[src/rtl/ball_physics_if.sv]
// Signal bundle between the projectile engine and its neighbours:
// button and tilt come in from the accelerometer side, ball position,
// phase and the physics strobe go out to the renderer.
interface ball_physics_if;
  logic               btn;
  logic signed [15:0] ax;
  logic signed [15:0] ay;
  logic [9:0]         ball_x;
  logic [9:0]         ball_y;
  logic [1:0]         state;
  logic               tick;

  modport master (output btn, ax, ay, input ball_x, ball_y, state, tick);
  modport slave  (input btn, ax, ay, output ball_x, ball_y, state, tick);
endinterface

[src/rtl/ball_physics.sv]
// Fixed-point projectile engine. Holding the button charges a launch
// velocity from tilt; releasing it flies the ball under gravity with
// damped bounces off the walls, ceiling and floor until it comes to rest.
module ball_physics #(
  parameter int SCREEN_W   = 640,
  parameter int SCREEN_H   = 480,
  parameter int BALL_R     = 5,
  parameter int START_X    = 100,
  parameter int START_Y    = 400,
  parameter int TICK_DIV   = 25000,
  parameter int POS_FRAC   = 4,
  parameter int VEL_W      = 12,
  parameter int VMAX       = 1000,
  parameter int ACC_SHIFT  = 4,
  parameter int GRAVITY    = 2,
  parameter int DAMP_SHIFT = 2,
  parameter int REST_V     = 8
) (
  input logic           clk,
  input logic           rst,
  ball_physics_if.slave bus
);

  // Position width, candidate width (two guard bits so overshoot past
  // either edge stays representable), and a sum width wide enough for
  // velocity plus a full tilt step before saturation.
  localparam int PW    = 10 + POS_FRAC;
  localparam int CW    = PW + 2;
  localparam int SW    = ((VEL_W > 16) ? VEL_W : 16) + 2;
  localparam int CNT_W = $clog2(TICK_DIV);

  localparam int LIM_L  = BALL_R;
  localparam int LIM_HX = SCREEN_W - 1 - BALL_R;
  localparam int LIM_HY = SCREEN_H - 1 - BALL_R;

  localparam logic [PW-1:0] PX_START = PW'(START_X << POS_FRAC);
  localparam logic [PW-1:0] PY_START = PW'(START_Y << POS_FRAC);
  localparam logic [PW-1:0] PX_LO    = PW'(LIM_L << POS_FRAC);
  localparam logic [PW-1:0] PX_HI    = PW'(LIM_HX << POS_FRAC);
  localparam logic [PW-1:0] PY_LO    = PW'(LIM_L << POS_FRAC);
  localparam logic [PW-1:0] PY_HI    = PW'(LIM_HY << POS_FRAC);

  localparam logic signed [CW-1:0]    CL_L   = CW'(LIM_L);
  localparam logic signed [CW-1:0]    CL_HX  = CW'(LIM_HX);
  localparam logic signed [CW-1:0]    CL_HY  = CW'(LIM_HY);
  localparam logic signed [SW-1:0]    VMAX_S = SW'(VMAX);
  localparam logic signed [SW-1:0]    GRAV_S = SW'(GRAVITY);
  localparam logic signed [VEL_W-1:0] VMAX_V = VEL_W'(VMAX);
  localparam logic signed [VEL_W-1:0] REST_S = VEL_W'(REST_V);

  typedef enum logic [1:0] {
    IDLE   = 2'd0,
    CHARGE = 2'd1,
    FLIGHT = 2'd2,
    REST   = 2'd3
  } state_t;

  state_t                   state_q;
  logic [CNT_W-1:0]         cnt_q;
  logic                     tick_q;
  logic                     btn_prev;
  logic                     armed;
  logic [PW-1:0]            px;
  logic [PW-1:0]            py;
  logic signed [VEL_W-1:0]  vx;
  logic signed [VEL_W-1:0]  vy;
  logic [9:0]               ball_x_q;
  logic [9:0]               ball_y_q;

  // Clip a widened velocity sum back into +/-VMAX.
  function automatic logic signed [VEL_W-1:0] sat_vel(input logic signed [SW-1:0] v);
    logic signed [VEL_W-1:0] r;
    if (v > VMAX_S)       r = VMAX_V;
    else if (v < -VMAX_S) r = -VMAX_V;
    else                  r = v[VEL_W-1:0];
    return r;
  endfunction

  // Reverse a velocity component and shed a fraction of it.
  function automatic logic signed [VEL_W-1:0] damp_vel(input logic signed [VEL_W-1:0] v);
    return -(v - (v >>> DAMP_SHIFT));
  endfunction

  // A press only counts once the button has been seen released since
  // reset, so a button held through reset release is not a launch.
  logic btn_rise;
  assign btn_rise = bus.btn & ~btn_prev & armed;

  logic signed [15:0]      ax_step;
  logic signed [15:0]      ay_step;
  logic signed [SW-1:0]    ax_ext;
  logic signed [SW-1:0]    ay_ext;
  logic signed [SW-1:0]    vx_ext;
  logic signed [SW-1:0]    vy_ext;
  logic signed [VEL_W-1:0] vx_charge;
  logic signed [VEL_W-1:0] vy_charge;
  logic signed [VEL_W-1:0] vy_grav;
  logic signed [VEL_W-1:0] vx_damp;
  logic signed [VEL_W-1:0] vy_damp;

  assign ax_step   = $signed(bus.ax) >>> ACC_SHIFT;
  assign ay_step   = $signed(bus.ay) >>> ACC_SHIFT;
  assign ax_ext    = {{(SW-16){ax_step[15]}}, ax_step};
  assign ay_ext    = {{(SW-16){ay_step[15]}}, ay_step};
  assign vx_ext    = {{(SW-VEL_W){vx[VEL_W-1]}}, vx};
  assign vy_ext    = {{(SW-VEL_W){vy[VEL_W-1]}}, vy};
  assign vx_charge = sat_vel(vx_ext + ax_ext);
  assign vy_charge = sat_vel(vy_ext - ay_ext);
  assign vy_grav   = sat_vel(vy_ext + GRAV_S);
  assign vx_damp   = damp_vel(vx);
  assign vy_damp   = damp_vel(vy);

  logic signed [CW-1:0] cand_x;
  logic signed [CW-1:0] cand_y;
  logic signed [CW-1:0] cand_xi;
  logic signed [CW-1:0] cand_yi;
  logic                 x_lo;
  logic                 x_hi;
  logic                 y_lo;
  logic                 y_hi;
  logic                 rest_hit;

  assign cand_x   = $signed({2'b00, px}) + $signed({{(CW-VEL_W){vx[VEL_W-1]}}, vx});
  assign cand_y   = $signed({2'b00, py}) + $signed({{(CW-VEL_W){vy[VEL_W-1]}}, vy});
  assign cand_xi  = cand_x >>> POS_FRAC;
  assign cand_yi  = cand_y >>> POS_FRAC;
  assign x_lo     = (cand_xi <= CL_L);
  assign x_hi     = (cand_xi >= CL_HX);
  assign y_lo     = (cand_yi <= CL_L);
  assign y_hi     = (cand_yi >= CL_HY);
  assign rest_hit = y_hi && (vy_damp < REST_S) && (vy_damp > -REST_S);

  logic [PW-1:0]           px_next;
  logic [PW-1:0]           py_next;
  logic signed [VEL_W-1:0] vx_next;
  logic signed [VEL_W-1:0] vy_next;

  // One flight step per axis: move, or clamp to the edge and bounce; the
  // vertical axis only feels gravity on ticks where it does not bounce.
  always_comb begin
    px_next = cand_x[PW-1:0];
    vx_next = vx;
    py_next = cand_y[PW-1:0];
    vy_next = vy_grav;
    if (x_lo) begin
      px_next = PX_LO;
      vx_next = vx_damp;
    end else if (x_hi) begin
      px_next = PX_HI;
      vx_next = vx_damp;
    end
    if (y_lo) begin
      py_next = PY_LO;
      vy_next = vy_damp;
    end else if (y_hi) begin
      py_next = PY_HI;
      vy_next = vy_damp;
    end
  end

  // Tick divider, button edge tracking, launch/flight state machine and
  // the registered position outputs, all advancing on the same edge.
  always_ff @(posedge clk) begin
    if (!rst) begin
      state_q  <= IDLE;
      cnt_q    <= '0;
      tick_q   <= 1'b0;
      btn_prev <= 1'b0;
      armed    <= 1'b0;
      px       <= PX_START;
      py       <= PY_START;
      vx       <= '0;
      vy       <= '0;
      ball_x_q <= 10'(START_X);
      ball_y_q <= 10'(START_Y);
    end else begin
      cnt_q    <= (cnt_q == CNT_W'(TICK_DIV - 1)) ? '0 : cnt_q + CNT_W'(1);
      tick_q   <= (cnt_q == CNT_W'(TICK_DIV - 2));
      btn_prev <= bus.btn;
      if (!bus.btn) armed <= 1'b1;
      ball_x_q <= px[PW-1:POS_FRAC];
      ball_y_q <= py[PW-1:POS_FRAC];
      case (state_q)
        IDLE: begin
          px <= PX_START;
          py <= PY_START;
          vx <= '0;
          vy <= '0;
          if (btn_rise) state_q <= CHARGE;
        end
        CHARGE: begin
          if (!bus.btn) begin
            state_q <= FLIGHT;
          end else if (tick_q) begin
            vx <= vx_charge;
            vy <= vy_charge;
          end
        end
        FLIGHT: begin
          if (tick_q) begin
            px <= px_next;
            py <= py_next;
            if (rest_hit) begin
              vx      <= '0;
              vy      <= '0;
              state_q <= REST;
            end else begin
              vx <= vx_next;
              vy <= vy_next;
            end
          end
        end
        REST: begin
          vx <= '0;
          vy <= '0;
          if (btn_rise) state_q <= IDLE;
        end
        default: state_q <= IDLE;
      endcase
    end
  end

  assign bus.ball_x = ball_x_q;
  assign bus.ball_y = ball_y_q;
  assign bus.state  = state_q;
  assign bus.tick   = tick_q;

endmodule

[src/flat_wrapper.sv]
// flat-port wrapper written by rule: the top's interface ports become plain ports
module ball_physics_flat 
#(
  parameter int SCREEN_W   = 640,
  parameter int SCREEN_H   = 480,
  parameter int BALL_R     = 5,
  parameter int START_X    = 100,
  parameter int START_Y    = 400,
  parameter int TICK_DIV   = 25000,
  parameter int POS_FRAC   = 4,
  parameter int VEL_W      = 12,
  parameter int VMAX       = 1000,
  parameter int ACC_SHIFT  = 4,
  parameter int GRAVITY    = 2,
  parameter int DAMP_SHIFT = 2,
  parameter int REST_V     = 8
)
  (clk, rst, bus_btn, bus_ax, bus_ay, bus_ball_x, bus_ball_y, bus_state, bus_tick);
  ball_physics_if bus_i ();
  input logic clk;
  input logic rst;
  input wire logic [$bits(bus_i.btn)-1:0] bus_btn;
  input wire logic [$bits(bus_i.ax)-1:0] bus_ax;
  input wire logic [$bits(bus_i.ay)-1:0] bus_ay;
  output wire logic [$bits(bus_i.ball_x)-1:0] bus_ball_x;
  output wire logic [$bits(bus_i.ball_y)-1:0] bus_ball_y;
  output wire logic [$bits(bus_i.state)-1:0] bus_state;
  output wire logic [$bits(bus_i.tick)-1:0] bus_tick;
  assign bus_i.btn = bus_btn;
  assign bus_i.ax = bus_ax;
  assign bus_i.ay = bus_ay;
  assign bus_ball_x = bus_i.ball_x;
  assign bus_ball_y = bus_i.ball_y;
  assign bus_state = bus_i.state;
  assign bus_tick = bus_i.tick;
  ball_physics #(.SCREEN_W(SCREEN_W), .SCREEN_H(SCREEN_H), .BALL_R(BALL_R), .START_X(START_X), .START_Y(START_Y), .TICK_DIV(TICK_DIV), .POS_FRAC(POS_FRAC), .VEL_W(VEL_W), .VMAX(VMAX), .ACC_SHIFT(ACC_SHIFT), .GRAVITY(GRAVITY), .DAMP_SHIFT(DAMP_SHIFT), .REST_V(REST_V)) u_core (.clk(clk), .rst(rst), .bus(bus_i));
endmodule
[config.mk]
export PLATFORM = asap7
export DESIGN_NAME = ball_physics_flat
export DESIGN_NICKNAME = d
export VERILOG_FILES = /design/src/rtl/ball_physics_if.sv /design/src/rtl/ball_physics.sv /design/src/flat_wrapper.sv
export SDC_FILE = /design/constraint.sdc
export NUM_CORES = 1
export LEC_CHECK = 0
export ABC_CLOCK_PERIOD_IN_PS = 560
export BUFFER_PORTS_ARGS = -buffer_cell BUFx2_ASAP7_75t_R
export CORE_ASPECT_RATIO = 1.5
export CORE_MARGIN = 3
export CORE_UTILIZATION = 30
export CORNER = BC
export CTS_BUF_LIST = BUFx4_ASAP7_75t_R BUFx8_ASAP7_75t_R
export DETAILED_ROUTE_END_ITERATION = 7
export SLEW_MARGIN = 30
export SYNTH_ARGS = -nofsm -noshare
export SYNTH_HDL_FRONTEND = slang
export SYNTH_SLANG_ARGS = --single-unit
[constraint.sdc]
# times in ps, capacitances in fF
create_clock -name clk -period 560 [get_ports clk]
set_input_delay 112 -clock clk [delete_from_list [all_inputs] [get_ports clk]]
set_output_delay 112 -clock clk [all_outputs]
set_load 3 [all_outputs]
After elaboration in Yosys (flattened, before gate mapping)
Cells that the tools add are included.
{"block": "word_totals", "ram_bits": 0, "input_bits": 35, "wordCells": 94, "reg_bits": 92, "romBits": 0, "n_memories": 0, "latch_bits": 0}
{"block": "op_classes", "bitwise": 4, "magnitude_cmp": 12, "add_sub_neg": 10, "n_reduce_logical": 10, "n_eq_ne": 13, "mux": 34, "shift": 0, "n_mul": 0, "div_mod_pow": 0}
{"cell": "$mux W12", "n": 18}
{"cell": "$mux W14", "n": 6}
{"cell": "$pmux W12 S3", "n": 2}
{"cell": "$pmux W14 S2", "n": 2}
{"cell": "$gt A18 B11 Y1 const B", "n": 3}
{"cell": "$lt A18 B11 Y1 const B", "n": 3}
{"cell": "$add A15 B12 Y16", "n": 2}
{"cell": "$eq A15 B15 Y1 const B", "n": 2}
{"cell": "$le A12 B4 Y1 const B", "n": 2}
{"cell": "$neg A12 Y12", "n": 2}
{"cell": "$sub A12 B10 Y12", "n": 2}
{"cell": "$add A15 B1 Y15 const B", "n": 1}
{"cell": "$add A12 B12 Y13", "n": 1}
{"cell": "$add A12 B3 Y13 const B", "n": 1}
{"cell": "$sub A12 B12 Y13", "n": 1}
{"cell": "$ge A12 B10 Y1 const B", "n": 1}
{"cell": "$ge A12 B11 Y1 const B", "n": 1}
{"cell": "$gt A12 B4 Y1 const B", "n": 1}
{"cell": "$lt A12 B5 Y1 const B", "n": 1}
{"cell": "$mux W2", "n": 5}
{"cell": "$ne A2 B1 Y1 const B", "n": 5}
{"cell": "$pmux W2 S4", "n": 1}
{"cell": "$reduce_and A5 Y1", "n": 1}
{"cell": "$eq A2 B2 Y1 const B", "n": 2}
{"cell": "12 further kinds", "n": 17}

Logic depth before layout (Yosys ltp)
{"block": "depth", "word_depth": 9, "mapped_depth": 19, "mapped_depth_nobuf": 19}

Least setup slack after synthesis
Ideal clock, no wire load.
{"block": "synth_path", "path_type": "input-to-reg", "start": "input port bus_ax[4]", "end": "register u_core.vx[2]", "path_stages": 18, "arrival_ps": 473.2, "required_ps": 544.7, "setup_slack_ps": 71.5, "cell_sequence": "NAND2x1 FAx1 INVx1 MAJx2 MAJx2 FAx1 AO21x1 AO221x1 NAND2x1 MAJx2 MAJx2 FAx1 AO31x2 OR3x1 OA21x2 NOR2x1 AO221x1 AND3x1"}
{"block": "synth_between", "elab_chain_cells": 7}
{"item": "from (decl)", "line": "flat_wrapper.sv:23", "rtl": "input wire logic [$bits(bus_i.ax)-1:0] bus_ax;"}
{"item": "$add A12 B12 Y13 (*)", "line": "ball_physics.sv:107", "rtl": "assign vx_charge = sat_vel(vx_ext + ax_ext);"}
{"item": "$lt A18 B11 Y1", "line": "ball_physics.sv:74", "rtl": "else if (v < -VMAX_S) r = -VMAX_V;"}
{"item": "$mux W12", "line": "ball_physics.sv:74"}
{"item": "$mux W12 (*)", "line": "ball_physics.sv:73", "rtl": "if (v > VMAX_S) r = VMAX_V;"}
{"item": "$mux W12 (*)", "line": "ball_physics.sv:194", "rtl": "end else if (tick_q) begin"}
{"item": "$mux W12 (*)", "line": "ball_physics.sv:192", "rtl": "if (!bus.btn) begin"}
{"item": "$pmux W12 S3 (*)", "line": "ball_physics.sv:183", "rtl": "case (state_q)"}
{"item": "to (signal assigned)", "line": "ball_physics.sv:195", "rtl": "vx <= vx_charge;"}
{"item": "to (signal assigned)", "line": "ball_physics.sv:208", "rtl": "vx <= vx_next;"}
{"item": "to (decl)", "line": "ball_physics.sv:65", "rtl": "logic signed [VEL_W-1:0] vx;"}
Mark *: on every way between the ends. The rest lies on a longest branch, timed or not. The select of a mux whose other input is x is not followed.
A chain may end at the register's enable or synchronous reset.

Worst setup path after layout
{"block": "layout_path", "start": "input port bus_ax[4]", "end": "register u_core.vx[0]"}
The elaborated chain is that of the path after synthesis.

==> out/qor.yml <==
timing:
  drv_slew: 0
  slew_headroom_pct: 55.0
  timing_worst_slew_pin_value_ps: 144
  setup_tns_final_ps: 0
  report.final.setup_viol: 0
  number_of_failing_hold_endpoints_at_the_final_stage: 0
  timing.clock.skew_ps: 3.36
  post_route_minimum_period_ps: 488
  grt_setup_unrepaired: "no"
  final_worst_setup_slack_ps: 72.3
  fmax_ghz: 2.05
  period_share_pct: 87.1
routing:
  ant_nets: 0
  dr.pass1.iters: 4
  postRouteWirelength_um: 3010
  wl_per_cell_um: 2.32
  detail_route.iter0.violations: 239
  post_drt_via_cell_ratio: 7.37
  detailroute.via_count: 9549
  drc: 0
place:
  io_buffers: 48
  place_inst: 1280
  detailedPlace.worstSlack_ps: 24.9
  place_hpwl_um: 2360
  globalplace.congestion: 0.546
  dpl-instance-area_um2: 136
critical_path:
  cp-startpoint: "bus_ax[4]"
  reg2reg_depth: 19
  reg2reg_end: "u_core.vx[2]$_SDFFE_PN0P_"
  worst_path_most_repeated_cell: "MAJx2_ASAP7_75t_R"
  critPathLaunchType: "input pin"
  critical_path_endpoint_category: "register"
  setup_crit_path_kind: "in2reg"
  worst-r2r-setup-slack_ps: 79
  r2r-start: "u_core.vx[0]$_SDFFE_PN0P_"
  timing.critical_path.cells: "BUFx2 > NAND2x1 > FAx1 > INVx1 > MAJx2 > MAJx2 > FAx1 > AO21x1 > AO221x1 > NAND2x1 > MAJx2 > MAJx2 > FAx1 > AO31x2 > OR3x1 > OA21x2 > NOR2x1 > AO221x1 > AO32x1"
  slowest_delay_ps: 55
  critical_path_arrival_ps: 522
  cp_data_required_time_ps: 594
  cp_slowest_cell: "FAx1_ASAP7_75t_R"
  critical_path.max_fanout: 4
pwr:
  p_leak_nw: 97.1
  power_density_nw_per_um2: 5980
  vdd_drop_max_uv: 1530
synth:
  seq_area_frac_synth_pct: 19.7
  ys_top_cells_by_area: "DFFHQNx1_ASAP7_75t_R (20%), XNOR2x2_ASAP7_75t_R (7.7%), NAND2x1_ASAP7_75t_R (5.3%), XOR2x2_ASAP7_75t_R (4.9%), OA21x2_ASAP7_75t_R (4.7%)"
  synth_top_area_share_pct: 19.7
  synth-compound-area-share_pct: 27.3
  synth_async_sr_flop_share_pct: 0
  synth_simple_gate_area_share_pct: 25.8
  yosysWarningCount: 1
  synth.distinct_cells: 49
  syn_nets: 1156
  yosys.area_share.xor_xnor_pct: 13.1
  netlist_area_um2: 133
  netlist_top_cells_count: "INVx1_ASAP7_75t_R (107), DFFHQNx1_ASAP7_75t_R (90), NAND2x1_ASAP7_75t_R (81), AO21x1_ASAP7_75t_R (68), XNOR2x2_ASAP7_75t_R (64)"
  synth_comb_area_leader: "compound AO/OA/AOI/OAI gates"
  ys_dominant_reg_cell: "DFFHQNx1_ASAP7_75t_R"
  yosys.cell_count.top_type: "INVx1_ASAP7_75t_R"
  synth.largest_area_cell: "DFFHQNx1_ASAP7_75t_R"
  synth_area_per_cell_um2: 0.120
  synthesis.instances: 1106
  ys_seq_elements: 90
  share_of_synthesized_cell_area_in_full_adder_half_adder_and_majority_cells_pct: 5.56
layout:
  fin_area_um2: 139
  n_fill_cell: 2066
  share_of_layout_cells_above_drive_strength_1_pct: 39.8
  layout.core_utilization_pct: 32.0
  layout.cells.non_filler: 1296
  n_antenna_cell: 0
  num-nets-final: 1153
  layout-area-overhead-vs-synth_pct: 4.62
die:
  die_y_um: 31.8
  die_w_um: 23.2
  floorplan.die_area_um2: 737
  ioPinCount: 58
  floorplan.rows: 94
  core-area_um2: 434
  start_util_pct: 30.6
hold_path:
  hold_path_startpoint: "u_core.armed$_SDFFE_PN0N_"
  worst_hold_path.num_cells: 1
  min_to: "u_core.armed$_SDFFE_PN0N_"
  worstHoldPathType: "reg2reg"
clock_tree:
  cts_hold_buffers: 0
  ctsRootBufferMaster: "BUFx8_ASAP7_75t_R"
  cts_sinks: 90
  ctsHtreeMaxLevel: 3
  tritoncts.num_buffers: 9
  cts_repair_resize_count: 0
  cts_buffer_depth: 2
  tritoncts_clock_tree: "built"
  worst_skew_pair.late_latency_ps: 45
  clk_pin_slew_ps: 15
  post_cts_setup_buffers: 0
grt:
  gr-usage-all-layers_pct: 4.86
  number_of_global_route_vias_before_repair: 8936
  grt_pass1_wl_um: 4660
  grt_start_max_net_pins: 55
  grt_overflow_total: 0
flow_run:
  maximum_capacitance_violations: 0
run_status:
  run_status: "finished, final reports clean"
-- placed cells by master (no fill, tap or decap), types with 42 or more instances in the layout --
cell type,n
AND3x1_ASAP7_75t_R,42
AO21x1_ASAP7_75t_R,68
BUFx2_ASAP7_75t_R,48
XNOR2x2_ASAP7_75t_R,64
INVx1_ASAP7_75t_R,107
DFFHQNx1_ASAP7_75t_R,90
OR3x1_ASAP7_75t_R,58
OA21x2_ASAP7_75t_R,61
NAND2x1_ASAP7_75t_R,81
AND2x2_ASAP7_75t_R,54
-- area by class of cell --
class,count,area (µm²),area share [%]
multi-input cells,832,95.4,68.6
flip-flops and latches,90,26.2,18.9
well taps,188,5.48,3.94
inverters,110,4.86,3.49
repair buffers,59,4.46,3.21
clock buffers,9,1.57,1.13
clock inverters,7,1.04,0.744
tie cells,1,0.0437,0.0314
-- layer usage --
layer | part of all wire (%) | vias up | wire length, µm | global-route usage [%]
M5 | 2.9 | 0 | 86 | 1.42
M4 | 5.9 | 42 | 177 | 1.31
M7 | 0 | - | 0 | 0
M2 | 37 | 5361 | 1110 | 9.52
M1 | - | 3844 | - | -
M3 | 54 | 302 | 1640 | 11.0
M6 | 0 | 0 | 0 | 0
-- cells by family after synthesis --
group / after synthesis
other: 1
adder cells (fa/ha/maj): 48
XOR/XNOR: 108
flip-flops: 90
buffers and inverters: 183
AND/OR/NAND/NOR: 371
AO/OA/AOI/OAI: 305
-- registers in the layout, summed over array words and instances (netlist names), 2 cells and up --
signal and cells:
u_core.cnt_q 15, u_core.px 14, u_core.py 13, u_core.vx 12, u_core.vy 12, u_core.bus.ball_x 10, u_core.bus.ball_y 9, u_core.bus.state 2
-- worst max-delay path, delay by kind of cell --
family          cells  cell delay [ps]
fa+ha+maj           7              200
compound gates      6              121
buf+inv             2               28
simple gates        4               56
-- per-stage QoR --
step                      total power [mW]  hold slack [ps]
final                                0.832             38.6
after global routing                 0.857             39.5
after CTS                            0.836             38.8
after detailed placement             0.657             38.2
after global placement               0.655             37.8
after floorplan                      0.624             36.0
-- how the worst max path moves through the flow --
stage	to	slack, ps
2_1_floorplan	u_core.vx[2]$_SDFFE_PN0P_	71
3_3_place_gp	u_core.vx[1]$_SDFFE_PN0P_	29
3_5_place_dp	u_core.vx[2]$_SDFFE_PN0P_	25
4_1_cts	u_core.vx[0]$_SDFFE_PN0P_	78
5_1_grt	u_core.vx[1]$_SDFFE_PN0P_	63
6_report	u_core.vx[0]$_SDFFE_PN0P_	72
-- report_power, final --
part / leakage (nW) / internal [mW] / switching, mW
clock: 1.84 / 0.0812 / 0.102
combinational: 81.0 / 0.198 / 0.175
sequential: 14.3 / 0.253 / 0.0233
Note: power is estimated with default switching activity, not from simulation.
